<file path="src/rtl/registrador_universal.sv">
// registrador_universal
//
// Universal register for the SAP-1 datapath. Holds a DATA_SIZE-bit word and,
// on each rising CK edge, either holds, loads in parallel, shifts, rotates or
// (optionally) increments/decrements it. A registered CARRY bit captures the
// shifted-out bit, the increment carry or the decrement borrow. ZERO is a
// combinational decode of the stored word.
//
// Optional feature macro: REGISTRADOR_UNIVERSAL_ARITH_EN
//   defined     -> MODE 110 increments, MODE 111 decrements
//   not defined -> MODE 110/111 hold, and no adder is built
//
// Ports:
//   CK        in   clock, rising edge
//   MR        in   asynchronous active-high reset (clears word and CARRY)
//   EN        in   operation enable; low holds regardless of MODE
//   CLR       in   synchronous clear; wins over EN and MODE
//   MODE[2:0] in   000 hold, 001 load, 010 shl, 011 shr,
//                  100 rol, 101 ror, 110 inc, 111 dec
//   SER_IN    in   fill bit for the shift modes
//   DATA_IN   in   parallel load word
//   DATA_OUT  out  registered word
//   CARRY     out  registered shift-out / carry / borrow
//   ZERO      out  high when DATA_OUT == 0
//
// There is no handshake: every enabled edge performs one operation, so EN may
// stay high for back-to-back operations.

module registrador_universal #(
  parameter int DATA_SIZE = 8
) (
  input  logic                 CK,
  input  logic                 MR,
  input  logic                 EN,
  input  logic                 CLR,
  input  logic [2:0]           MODE,
  input  logic                 SER_IN,
  input  logic [DATA_SIZE-1:0] DATA_IN,
  output logic [DATA_SIZE-1:0] DATA_OUT,
  output logic                 CARRY,
  output logic                 ZERO
);

  localparam logic [2:0] MODE_HOLD = 3'b000;
  localparam logic [2:0] MODE_LOAD = 3'b001;
  localparam logic [2:0] MODE_SHL  = 3'b010;
  localparam logic [2:0] MODE_SHR  = 3'b011;
  localparam logic [2:0] MODE_ROL  = 3'b100;
  localparam logic [2:0] MODE_ROR  = 3'b101;
  localparam logic [2:0] MODE_INC  = 3'b110;
  localparam logic [2:0] MODE_DEC  = 3'b111;

  logic [DATA_SIZE-1:0] data_q, data_d;
  logic                 carry_q, carry_d;

`ifdef REGISTRADOR_UNIVERSAL_ARITH_EN
  // One bit wider than the word so the top bit is the carry (increment) or
  // the borrow (decrement: 0 - 1 sets every bit, including the extra one).
  localparam logic [DATA_SIZE:0] ONE_EXT = {{DATA_SIZE{1'b0}}, 1'b1};
  logic [DATA_SIZE:0] inc_sum;
  logic [DATA_SIZE:0] dec_diff;

  assign inc_sum  = {1'b0, data_q} + ONE_EXT;
  assign dec_diff = {1'b0, data_q} - ONE_EXT;
`endif

  always_comb begin
    data_d  = data_q;
    carry_d = carry_q;
    if (CLR) begin
      data_d  = '0;
      carry_d = 1'b0;
    end else if (EN) begin
      case (MODE)
        MODE_HOLD: begin
          data_d  = data_q;
          carry_d = carry_q;
        end
        MODE_LOAD: begin
          data_d  = DATA_IN;
          carry_d = 1'b0;
        end
        MODE_SHL: begin
          data_d  = {data_q[DATA_SIZE-2:0], SER_IN};
          carry_d = data_q[DATA_SIZE-1];
        end
        MODE_SHR: begin
          data_d  = {SER_IN, data_q[DATA_SIZE-1:1]};
          carry_d = data_q[0];
        end
        MODE_ROL: begin
          data_d  = {data_q[DATA_SIZE-2:0], data_q[DATA_SIZE-1]};
          carry_d = data_q[DATA_SIZE-1];
        end
        MODE_ROR: begin
          data_d  = {data_q[0], data_q[DATA_SIZE-1:1]};
          carry_d = data_q[0];
        end
`ifdef REGISTRADOR_UNIVERSAL_ARITH_EN
        MODE_INC: begin
          data_d  = inc_sum[DATA_SIZE-1:0];
          carry_d = inc_sum[DATA_SIZE];
        end
        MODE_DEC: begin
          data_d  = dec_diff[DATA_SIZE-1:0];
          carry_d = dec_diff[DATA_SIZE];
        end
`else
        // Without the arithmetic option these codes simply hold.
        MODE_INC, MODE_DEC: begin
          data_d  = data_q;
          carry_d = carry_q;
        end
`endif
        default: begin
          data_d  = data_q;
          carry_d = carry_q;
        end
      endcase
    end
  end

  always_ff @(posedge CK or posedge MR) begin
    if (MR) begin
      data_q  <= '0;
      carry_q <= 1'b0;
    end else begin
      data_q  <= data_d;
      carry_q <= carry_d;
    end
  end

  assign DATA_OUT = data_q;
  assign CARRY    = carry_q;
  assign ZERO     = (data_q == '0);

endmodule

</file>
<file path="config.mk">
export PLATFORM = ihp-sg13g2
export DESIGN_NAME = registrador_universal
export DESIGN_NICKNAME = d
export VERILOG_FILES = /design/src/rtl/registrador_universal.sv
export SDC_FILE = /design/constraint.sdc
export NUM_CORES = 1
export LEC_CHECK = 0
export BUFFER_PORTS_ARGS = -buffer_cell sg13g2_buf_2
export CORE_AREA = 35 35 98 101
export DETAILED_ROUTE_END_ITERATION = 16
export DIE_AREA = 0 0 133 136
export PLACE_DENSITY_LB_ADDON = 0.12
export SLEW_MARGIN = 20
export SYNTH_ARGS = -nofsm -noshare
export SYNTH_HDL_FRONTEND = slang
export SYNTH_SLANG_ARGS = --single-unit
</file>
<file path="constraint.sdc">
create_clock -name CK -period 3.05 [get_ports CK]
set_clock_uncertainty 0.1 [all_clocks]
set_input_delay 0.7625 -clock CK [delete_from_list [all_inputs] [get_ports CK]]
set_output_delay 0.7625 -clock CK [all_outputs]
set_load 0.005 [all_outputs]
</file>
==> metrics.txt, run 1 <==
Metal4 WL post-DR=0 µm; later-pin clock latency in the skew report=0.16 ns; Seq. cell area=441 µm²; placed inst area=1380 µm²; Final Wtd Congestion=0.472; clock transition at the registers of the reported paths=0.06 ns; most frequent cell after synthesis=nor2_1; max incr delay on CP=0.41 ns; non-filler cells, final=106; Ys Warns=1; class of the worst hold path=flip-flop to flip-flop; Chip Height=136 µm; Slew HR=0.808; Metal2 Wirelength=1.70 mm; worst-path fanout max=8; pwr dens=196 nW/µm²; Worst Setup End Kind=flip-flop; fin crit share=0.575; CP Depth=5; reg2reg end=DATA_OUT[6]; CTS tree=done; final hold vios=0; Final Instance Area=1410 µm²; # DRC=0; # Taps=0; HP Start=CARRY; initial DRC count=39; setup TNS=0 ns; multi-input combinational cell area=671 µm²; Final setup viols=0; Avg Cell Area, Syn=15.5 µm²; first-pass GRT wire length=4.72 mm; Tot GR Track Use=0.0247; number of placed I/O pins=26; number of distinct library cells after synthesis=24; status=finished, final reports clean; Congestion Overflow GR=0; H-Tree Level Count=1; Startpoint Class=primary input; max-fanout violation count=0; antenna fix cells=0; Die Span X=133 µm; Sw Ratio=0.215; Worst EP arrival=1.69 ns; row cnt=16; clock sink total=9; WP buf/inv=1; clock share of power=0.178; antenna-violating nets left=0; DRT Pass-1 Iters=3; Cell Chain, Critical Path=buf_2, or3_2, nand4_1, a21o_1, o21ai_1; clock buffer depth=2; Crit Reg-Reg Startpoint=DATA_OUT[7]; CTS resizes=0; Reg power frac=0.631; core box area=3800 µm²; # port buffers=25; area delta synth->final=15.1%; Filler cells=276; r2r setup slk=2.23 ns; Metal3 routed WL=1.38 mm; hold worst-path end=CARRY; Largest delay share family, worst path=simple AND/OR/NAND/NOR gates; most frequent cells after synthesis=14 x nor2_1, 9 x dfrbpq_1, 8 x a21o_1, 7 x mux2_1, 6 x nor3_1; Synth top area share=0.360; R2R cell count=4; Final Max Tran Viols=0; crit path from=MODE[2]; post-synthesis register bit count=9; DR vias/cell=5.58; internal power=217 µW; number of setup buffers added after CTS=0; total CTS buffers=3; P_leak=150 nW; Final HPWL DP=2.57 mm; Root Buffer=buf_2; Hold Crit Depth=1; wire length per cell=29.1 µm; Logic pwr share=0.191; Synth Flop Type=dfrbpq_1; synthesized net count=95; initial antenna violation count=0; hold bufs inserted after CTS=0; ranking of synthesized cells by area=dfrbpq_1 36%, mux2_1 10%, nor2_1 8.3%; total wire length=3.08 mm; Mapped Area=1220 µm²; slowest CP cell=nand4_1; Initial Utilization=0.322; Post-Syn Instances=79; Synth area leader=dfrbpq_1; CP Data Required Time=2.99 ns; P_sw=59.3 µW; Slew @ Worst Pin=0.482 ns; worst hold slack=0.222 ns; Max-Cap Viols=0; nets=123; layout cell share with drive strength beyond 1=0.274; via count=591; Seq/Total Area, Yosys=0.360; post-layout min period=1.75 ns; f_max=571 MHz; final core utilization=0.371; unrepaired setup endpoints after global routing=false; vias in the first global route=672; Worst VDD drop=1520 µV; die area=18,100 µm²; dpl cells=102; WS Path Type=primary input to flip-flop; largest net degree at the start of global routing=9
-- metrics by stage --
stage	setup slack, ns	power, mW
2_1_floorplan	1.48	0.211
3_3_place_gp	1.16	0.232
3_5_place_dp	1.14	0.232
4_1_cts	1.31	0.279
5_1_grt	1.24	0.291
6_report	1.30	0.276
-- sequential cells by signal, summed over array words and instances, names as in the netlist --
signal / flops
DATA_OUT: 8
CARRY: 1
-- worst max-delay path by stage --
stage	to	slack [ns]
6_report	DATA_OUT[0]	1.30
5_1_grt	DATA_OUT[7]	1.24
4_1_cts	DATA_OUT[0]	1.31
3_5_place_dp	DATA_OUT[0]	1.14
3_3_place_gp	DATA_OUT[0]	1.16
2_1_floorplan	DATA_OUT[2]	1.48
-- per-layer routing --
metal / GRT usage / share of wire / vias to the layer above
Metal2: 0.0601 / 0.55 / 252
Metal4: 0 / 0 / 0
Metal5: 0 / 0 / -
Metal1: - / - / 339
Metal3: 0.0408 / 0.45 / 0
-- final cells by class --
| class | instances | share of cell area |
|---|---|---|
| multi-input combinational | 62 | 0.476 |
| timing repair buffer | 28 | 0.176 |
| sequential | 9 | 0.313 |
| clock inverter | 1 | 0.00386 |
| clock buffer | 3 | 0.0193 |
| inverter | 3 | 0.0116 |
-- cell usage in the layout, fill, tap and decap left out --
cell type,count
o21ai_1,1
or3_2,1
nand4_1,1
buf_1,3
a21o_1,8
dfrbpq_1,9
and3_1,1
buf_2,28
inv_1,4
a22oi_1,4
nor4_1,2
xor2_1,1
nor2_1,14
xnor2_1,1
nor3_1,6
and2_1,4
nand2b_1,1
nor2b_1,4
a21oi_1,1
a221oi_1,2
mux2_1,7
nand3_1,2
nand2_1,1
-- worst reg2reg max path: stages (launching register included) --
cell      delay [ns]
dfrbpq_1        0.25
mux2_1          0.12
nor2_1          0.04
nor3_1          0.09
a21o_1          0.10
-- cells by family (layout without fill, tap and decap cells) --
| family | count (synthesis) | after routing | synth area share |
|---|---|---|---|
| AND/OR/NAND/NOR | 37 | 37 | 0.264 |
| XOR/XNOR | 2 | 2 | 0.0237 |
| flip-flops | 9 | 9 | 0.360 |
| buffers and inverters | 8 | 35 | 0.0919 |
| multiplexers | 7 | 7 | 0.104 |
| AO/OA/AOI/OAI | 16 | 16 | 0.157 |
-- power groups by stage --
| stage | combinational, mW | clock, mW | sequential, mW |
|---|---|---|---|
| 2_1_floorplan | 0.0354 | 0 | 0.176 |
| 3_3_place_gp | 0.0547 | 0 | 0.177 |
| 3_5_place_dp | 0.0543 | 0 | 0.178 |
| 4_1_cts | 0.0547 | 0.0502 | 0.175 |
| 5_1_grt | 0.0598 | 0.0566 | 0.175 |
| 6_report | 0.0529 | 0.0492 | 0.174 |
Power figures use the tool's default switching activity.
==> run 2: changes to the inputs <==
Settings changed: ABC_AREA set to 1.
Clock period 3.05 ns to 1.5 ns, I/O delays scaled along.
==> run 2 against run 1 <==
  * Critical path depth down 2
  * Count of clock-buffer cells in the layout unchanged
  * Sequential cell count unchanged
  * Power up 96%
  * Final cell count up 28%
  * Global-route usage up 0.17 points
  * First-iteration DRC count down 44%
  * Sequential share of layout area down 1.9 points
  * Clock power up 87%
  * Via count up 28%
  * Worst setup slack worse by 1.1 ns
==> metrics.txt, run 2 <==
Tot GR Track Use=0.0264 (+0.00172); Chip Height=136 µm (unchanged); commonest non-fill, non-tap cells in the layout=34 x nand2_1, 29 x buf_2, 23 x nand3_1; f_max=782 MHz; CTS tree=done; Die Span X=133 µm (unchanged); most frequent cell after synthesis=nand2_1; Synth Flop Type=dfrbpq_1; final hold vios=0 (unchanged); reg2reg end=DATA_OUT[0]; clock transition at the registers of the reported paths=0.05 ns (about the same); H-Tree Level Count=1 (unchanged); R2R cell count=8 (+4); class of the worst hold path=flip-flop to flip-flop; Synth top area share=0.367 (+0.00647); number of setup buffers added after CTS=0 (unchanged); Metal3 routed WL=1.83 mm (+33%); worst-path fanout max=5 (-3); HP Start=CARRY; die area=18,100 µm² (unchanged); hold bufs inserted after CTS=0 (unchanged); # DRC=0 (unchanged); wire length per cell=25.9 µm (-11%); Synth area leader=dfrbpq_1; Root Buffer=buf_2; fin crit share=0.852; Metal2 usage=0.0568 (-0.00330); # port buffers=25 (unchanged); Worst Setup End Kind=output pin; DR vias/cell=5.56 (-0.30%); via count=756 (+28%); grt Metal4 use=0 (unchanged); later-pin clock latency in the skew report=0.16 ns (about the same); total CTS buffers=3 (unchanged); antenna-violating nets left=0 (unchanged); synthesized net count=117 (+23%); nets=153 (+24%); Metal4 WL post-DR=45 µm (+45 µm); WS Path Type=flip-flop to output pin; vias in the first global route=813 (+21%); Initial Utilization=0.316 (-0.00573); number of distinct library cells after synthesis=17 (-29%); initial antenna violation count=0 (unchanged); Ys Warns=1 (unchanged); Crit Reg-Reg Startpoint=DATA_OUT[7]; post-synthesis register bit count=9 (unchanged); dpl ws=0.0956 ns (-1.05 ns); max FFs per register=8 (unchanged); ranking of synthesized cells by area=dfrbpq_1 37%, nand2_1 21%, nand3_1 17%; Mapped Area=1200 µm² (-1.8%); Metal3 GRT Util=0.0494 (+0.00860); Final Wtd Congestion=0.494 (+4.6%); number of placed I/O pins=26 (unchanged); CTS resizes=0 (unchanged); r2r setup slk=0.65 ns (-1.58 ns); initial DRC count=22 (-44%); Final Max Tran Viols=0 (unchanged); layout cell share with drive strength beyond 1=0.228 (-0.0456); clock sink total=9 (unchanged); setup TNS=0 ns (unchanged); clock buffer depth=2 (unchanged); pwr dens=362 nW/µm² (+85%); Seq/Total Area, Yosys=0.367 (+0.00647); Final WS setup=0.222 ns (-1.08 ns); post-layout min period=1.28 ns; Metal2 Wirelength=1.65 mm (-2.9%); Slew @ Worst Pin=0.184 ns (-0.298 ns); row cnt=16 (unchanged); Startpoint Class=flip-flop; Slew HR=0.927 (+0.119); hold worst-path end=CARRY; first-pass GRT wire length=5.15 mm (+9.0%); status=finished, final reports clean; Final setup viols=0 (unchanged); unrepaired setup endpoints after global routing=false; antenna fix cells=0 (unchanged); core box area=3800 µm² (unchanged); Avg Cell Area, Syn=11.9 µm² (-23%); P_leak=143 nW (-4.8%); CP Data Required Time=1.02 ns (-1.97 ns); most frequent cells after synthesis=34 x nand2_1, 23 x nand3_1, 9 x dfrbpq_1, 7 x nor2_1; Worst EP arrival=0.80 ns (-0.89 ns); Hold Crit Depth=2 (+1); Post-Syn Instances=101 (+28%); total wire length=3.53 mm (+15%); # Taps=0 (unchanged); most common cell after layout, fill and taps aside=nand2_1; largest net degree at the start of global routing=9 (unchanged); Congestion Overflow GR=0 (unchanged); Worst VDD drop=4270 µV (+180%); Final HPWL DP=2.90 mm (+13%); GR peak layer=Metal2; DRT Pass-1 Iters=4 (+1); area delta synth->final=24.6%; Max-Cap Viols=0 (unchanged); max-fanout violation count=0 (unchanged)
[run 2: worst max-delay path: stages, from the launching register on]
cell and delay, ns:
dfrbpq_1 0.23, nor4_1 0.21, and2_1 0.13, buf_2 0.08
[run 2: logic make-up after synthesis]
family | after synthesis | synth area share
AND/OR/NAND/NOR | 80 | 0.555
buffers and inverters | 10 | 0.0588
flip-flops | 9 | 0.367
AO/OA/AOI/OAI | 1 | 0.00754
XOR/XNOR | 1 | 0.0121
[run 2: power breakdown]
part / internal [mW] / total [mW] / switching [mW]
registers: 0.338 / 0.348 / 0.00969
logic: 0.0459 / 0.103 / 0.0568
clock network: 0.0417 / 0.0920 / 0.0502
total: 0.426 / 0.543 / 0.117
[run 2: per-layer routing]
| metal | share of wire | vias up |
|---|---|---|
| Metal3 | 0.52 | 13 |
| Metal5 | 0 | - |
| Metal1 | - | 418 |
| Metal4 | 0.013 | 0 |
| Metal2 | 0.47 | 325 |
[run 2: through the flow]
| step | utilization | cell area (µm²) | hold slack (ns) | total power [mW] | instances |
|---|---|---|---|---|---|
| 2_1_floorplan | - | 1200 | 0.186 | 0.406 | 101 |
| 3_3_place_gp | 0.385 | 1470 | 0.226 | 0.457 | 132 |
| 3_5_place_dp | 0.385 | 1470 | 0.237 | 0.457 | 132 |
| 4_1_cts | 0.394 | 1500 | 0.257 | 0.548 | 136 |
| 5_1_grt | 0.394 | 1500 | 0.276 | 0.570 | 136 |
| 6_report | 0.394 | 1500 | 0.251 | 0.543 | 136 |
[run 2: cell type report]
cell class	instances	area (µm²)
inverter	7	39.9
multi-input combinational	82	691
sequential	9	441
clock inverter	1	5.44
timing repair buffer	34	294
clock buffer	3	27.2
fill	281	2300
[run 2: worst max path at each step]
stage	depth (start not counted)	endpoint	start
final	3	ZERO	DATA_OUT[3]
after global routing	9	DATA_OUT[0]	MODE[2]
after global placement	9	DATA_OUT[0]	MODE[2]
after detailed placement	9	DATA_OUT[0]	MODE[2]
after floorplan	6	DATA_OUT[1]	MODE[1]
after CTS	3	ZERO	DATA_OUT[0]
==> run 3: changes to the inputs <==
Settings changed: BUFFER_PORTS_ARGS -buffer_cell sg13g2_buf_2 to unset, CORE_AREA 35 35 98 101 to unset, CORE_MARGIN set to 35, CORE_UTILIZATION set to 26, DIE_AREA 0 0 133 136 to unset, DONT_BUFFER_PORTS set to 1.
==> run 3 against run 2 <==
  * Design area is 17% lower
  * Worst hold slack lost 0.018 ns
  * Via count decreased by 12%
  * Combinational power shrank 32%
  * Count of clock-buffer cells in the layout is the same
  * Non-clock buffer count decreased by 28
  * Global-route usage down 0.18 points
  * Highest routed layer unchanged
==> metrics.txt, run 3 (same netlist as run 2, synthesis figures left out) <==
Startpoint Class=flip-flop; Final Wtd Congestion=0.504 (+2.1%); setup TNS=0 ns (unchanged); via count=663 (-12%); # port buffers=0 (-100%); later-pin clock latency in the skew report=0.16 ns (about the same); final hold vios=0 (unchanged); Final setup viols=0 (unchanged); CTS resizes=0 (unchanged); max FFs per register=8 (unchanged); Final WS setup=0.250 ns (+0.0289 ns); Max-Cap Viols=0 (unchanged); worst-path fanout max=5 (unchanged); Tot GR Track Use=0.0246 (-0.00185); unrepaired setup endpoints after global routing=false; die area=19,000 µm² (+5.3%); most common cell after layout, fill and taps aside=nand2_1; fin crit share=0.833 (-0.0192); antenna-violating nets left=0 (unchanged); Slew HR=0.924 (-0.00269); pwr dens=411 nW/µm² (+14%); antenna fix cells=0 (unchanged); total CTS buffers=3 (unchanged); WS Path Type=flip-flop to output pin; Die Span X=138 µm (+3.8%); dpl ws=0.217 ns (+0.121 ns); Pwr Total=513 µW (-5.4%); Filler cells=319 (+14%); largest net degree at the start of global routing=12 (+3); f_max=800 MHz (+2.3%); total wire length=3.47 mm (-1.8%); dpl cells=104 (-21%); Worst EP arrival=0.77 ns (-0.03 ns); core box area=4350 µm² (+14%); vias in the first global route=679 (-16%); P_leak=193 nW (+35%); Initial Utilization=0.277 (-0.0397); Worst Setup End Kind=output pin; max-fanout violation count=0 (unchanged); Slew @ Worst Pin=0.190 ns (+0.00675 ns); Hold Crit Depth=2 (unchanged); wire length per cell=32.1 µm (+24%); Chip Height=138 µm (+1.5%); clock sink total=9 (unchanged); nets=125 (-18%); Largest delay share family, worst path=simple AND/OR/NAND/NOR gates; clock buffer depth=2 (unchanged); hold bufs inserted after CTS=0 (unchanged); max incr delay on CP=0.24 ns (about the same); DRT Pass-1 Iters=4 (unchanged); initial antenna violation count=0 (unchanged); slowest CP cell=dfrbpq_1; CTS tree=done; row cnt=17 (+1); non-filler cells, final=108 (-21%); class of the worst hold path=flip-flop to flip-flop; Congestion Overflow GR=0 (unchanged); area delta synth->final=3.77%; # Taps=0 (unchanged); Cell Chain, Critical Path=nor4_1, and2_1; Final HPWL DP=2.86 mm (-1.3%); # DRC=0 (unchanged); CP Data Required Time=1.02 ns (about the same); Final Max Tran Viols=0 (unchanged); CP Depth=2 (-1); first-pass GRT wire length=5.13 mm (-0.43%); R2R cell count=8 (unchanged); commonest non-fill, non-tap cells in the layout=34 x nand2_1, 23 x nand3_1, 9 x dfrbpq_1; Worst VDD drop=6020 µV (+41%); layout cell share with drive strength beyond 1=0.0463 (-0.182); clock transition at the registers of the reported paths=0.06 ns (about the same); WP buf/inv=0 (-1); H-Tree Level Count=1 (unchanged); number of placed I/O pins=26 (unchanged); status=finished, final reports clean; Root Buffer=buf_2; initial DRC count=24 (+9.1%); post-layout min period=1.25 ns (-0.0289 ns); number of setup buffers added after CTS=0 (unchanged); DR vias/cell=6.14 (+10%)
## run 3: worst min-delay path, delay by kind of cell (launching register included)
kind	cells	cell delay, ns
flip-flops	1	0.20
AND/OR/NAND/NOR	2	0.09
## run 3: area by class of cell
type,count,area (µm²),area share
Clock inverter,1,5.44,0.00436
Sequential cell,9,441,0.353
Timing Repair Buffer,6,43.5,0.0349
Multi-Input combinational cell,82,691,0.554
Clock buffer,3,27.2,0.0218
Inverter,7,39.9,0.0320
## run 3: metrics by stage
stage | area (µm²) | utilization | hold slack (ns)
floorplan | 1200 | - | 0.186
global placement | 1220 | 0.280 | 0.238
detailed placement | 1220 | 0.280 | 0.226
CTS | 1250 | 0.287 | 0.246
global route | 1250 | 0.287 | 0.251
finish | 1250 | 0.287 | 0.233
## run 3: power breakdown
part           internal [mW]  total (mW)  switching (mW)
registers              0.338       0.350          0.0119
clock network         0.0417      0.0934          0.0515
logic                 0.0256      0.0700          0.0444
total                  0.405       0.513           0.108
## run 3: path summary, 6_finish.rpt
check                      slack, ns     endpoint         from
setup / recovery                0.25         ZERO  DATA_OUT[0]
hold / removal                  0.23        CARRY        CARRY
setup reg to reg                0.63  DATA_OUT[0]  DATA_OUT[7]
hold reg to reg                 0.23        CARRY        CARRY
max in group asynchronous       0.73  DATA_OUT[7]           MR
min in group asynchronous       0.35  DATA_OUT[3]           MR
## run 3: routing by layer
| layer | wire length (µm) | track usage | part of all wire | vias up |
|---|---|---|---|---|
| Metal1 | - | - | - | 358 |
| Metal2 | 1710 | 0.0551 | 0.49 | 297 |
| Metal3 | 1730 | 0.0441 | 0.50 | 8 |
| Metal4 | 23 | 0 | 0.0066 | 0 |
| Metal5 | 0 | 0 | 0 | - |
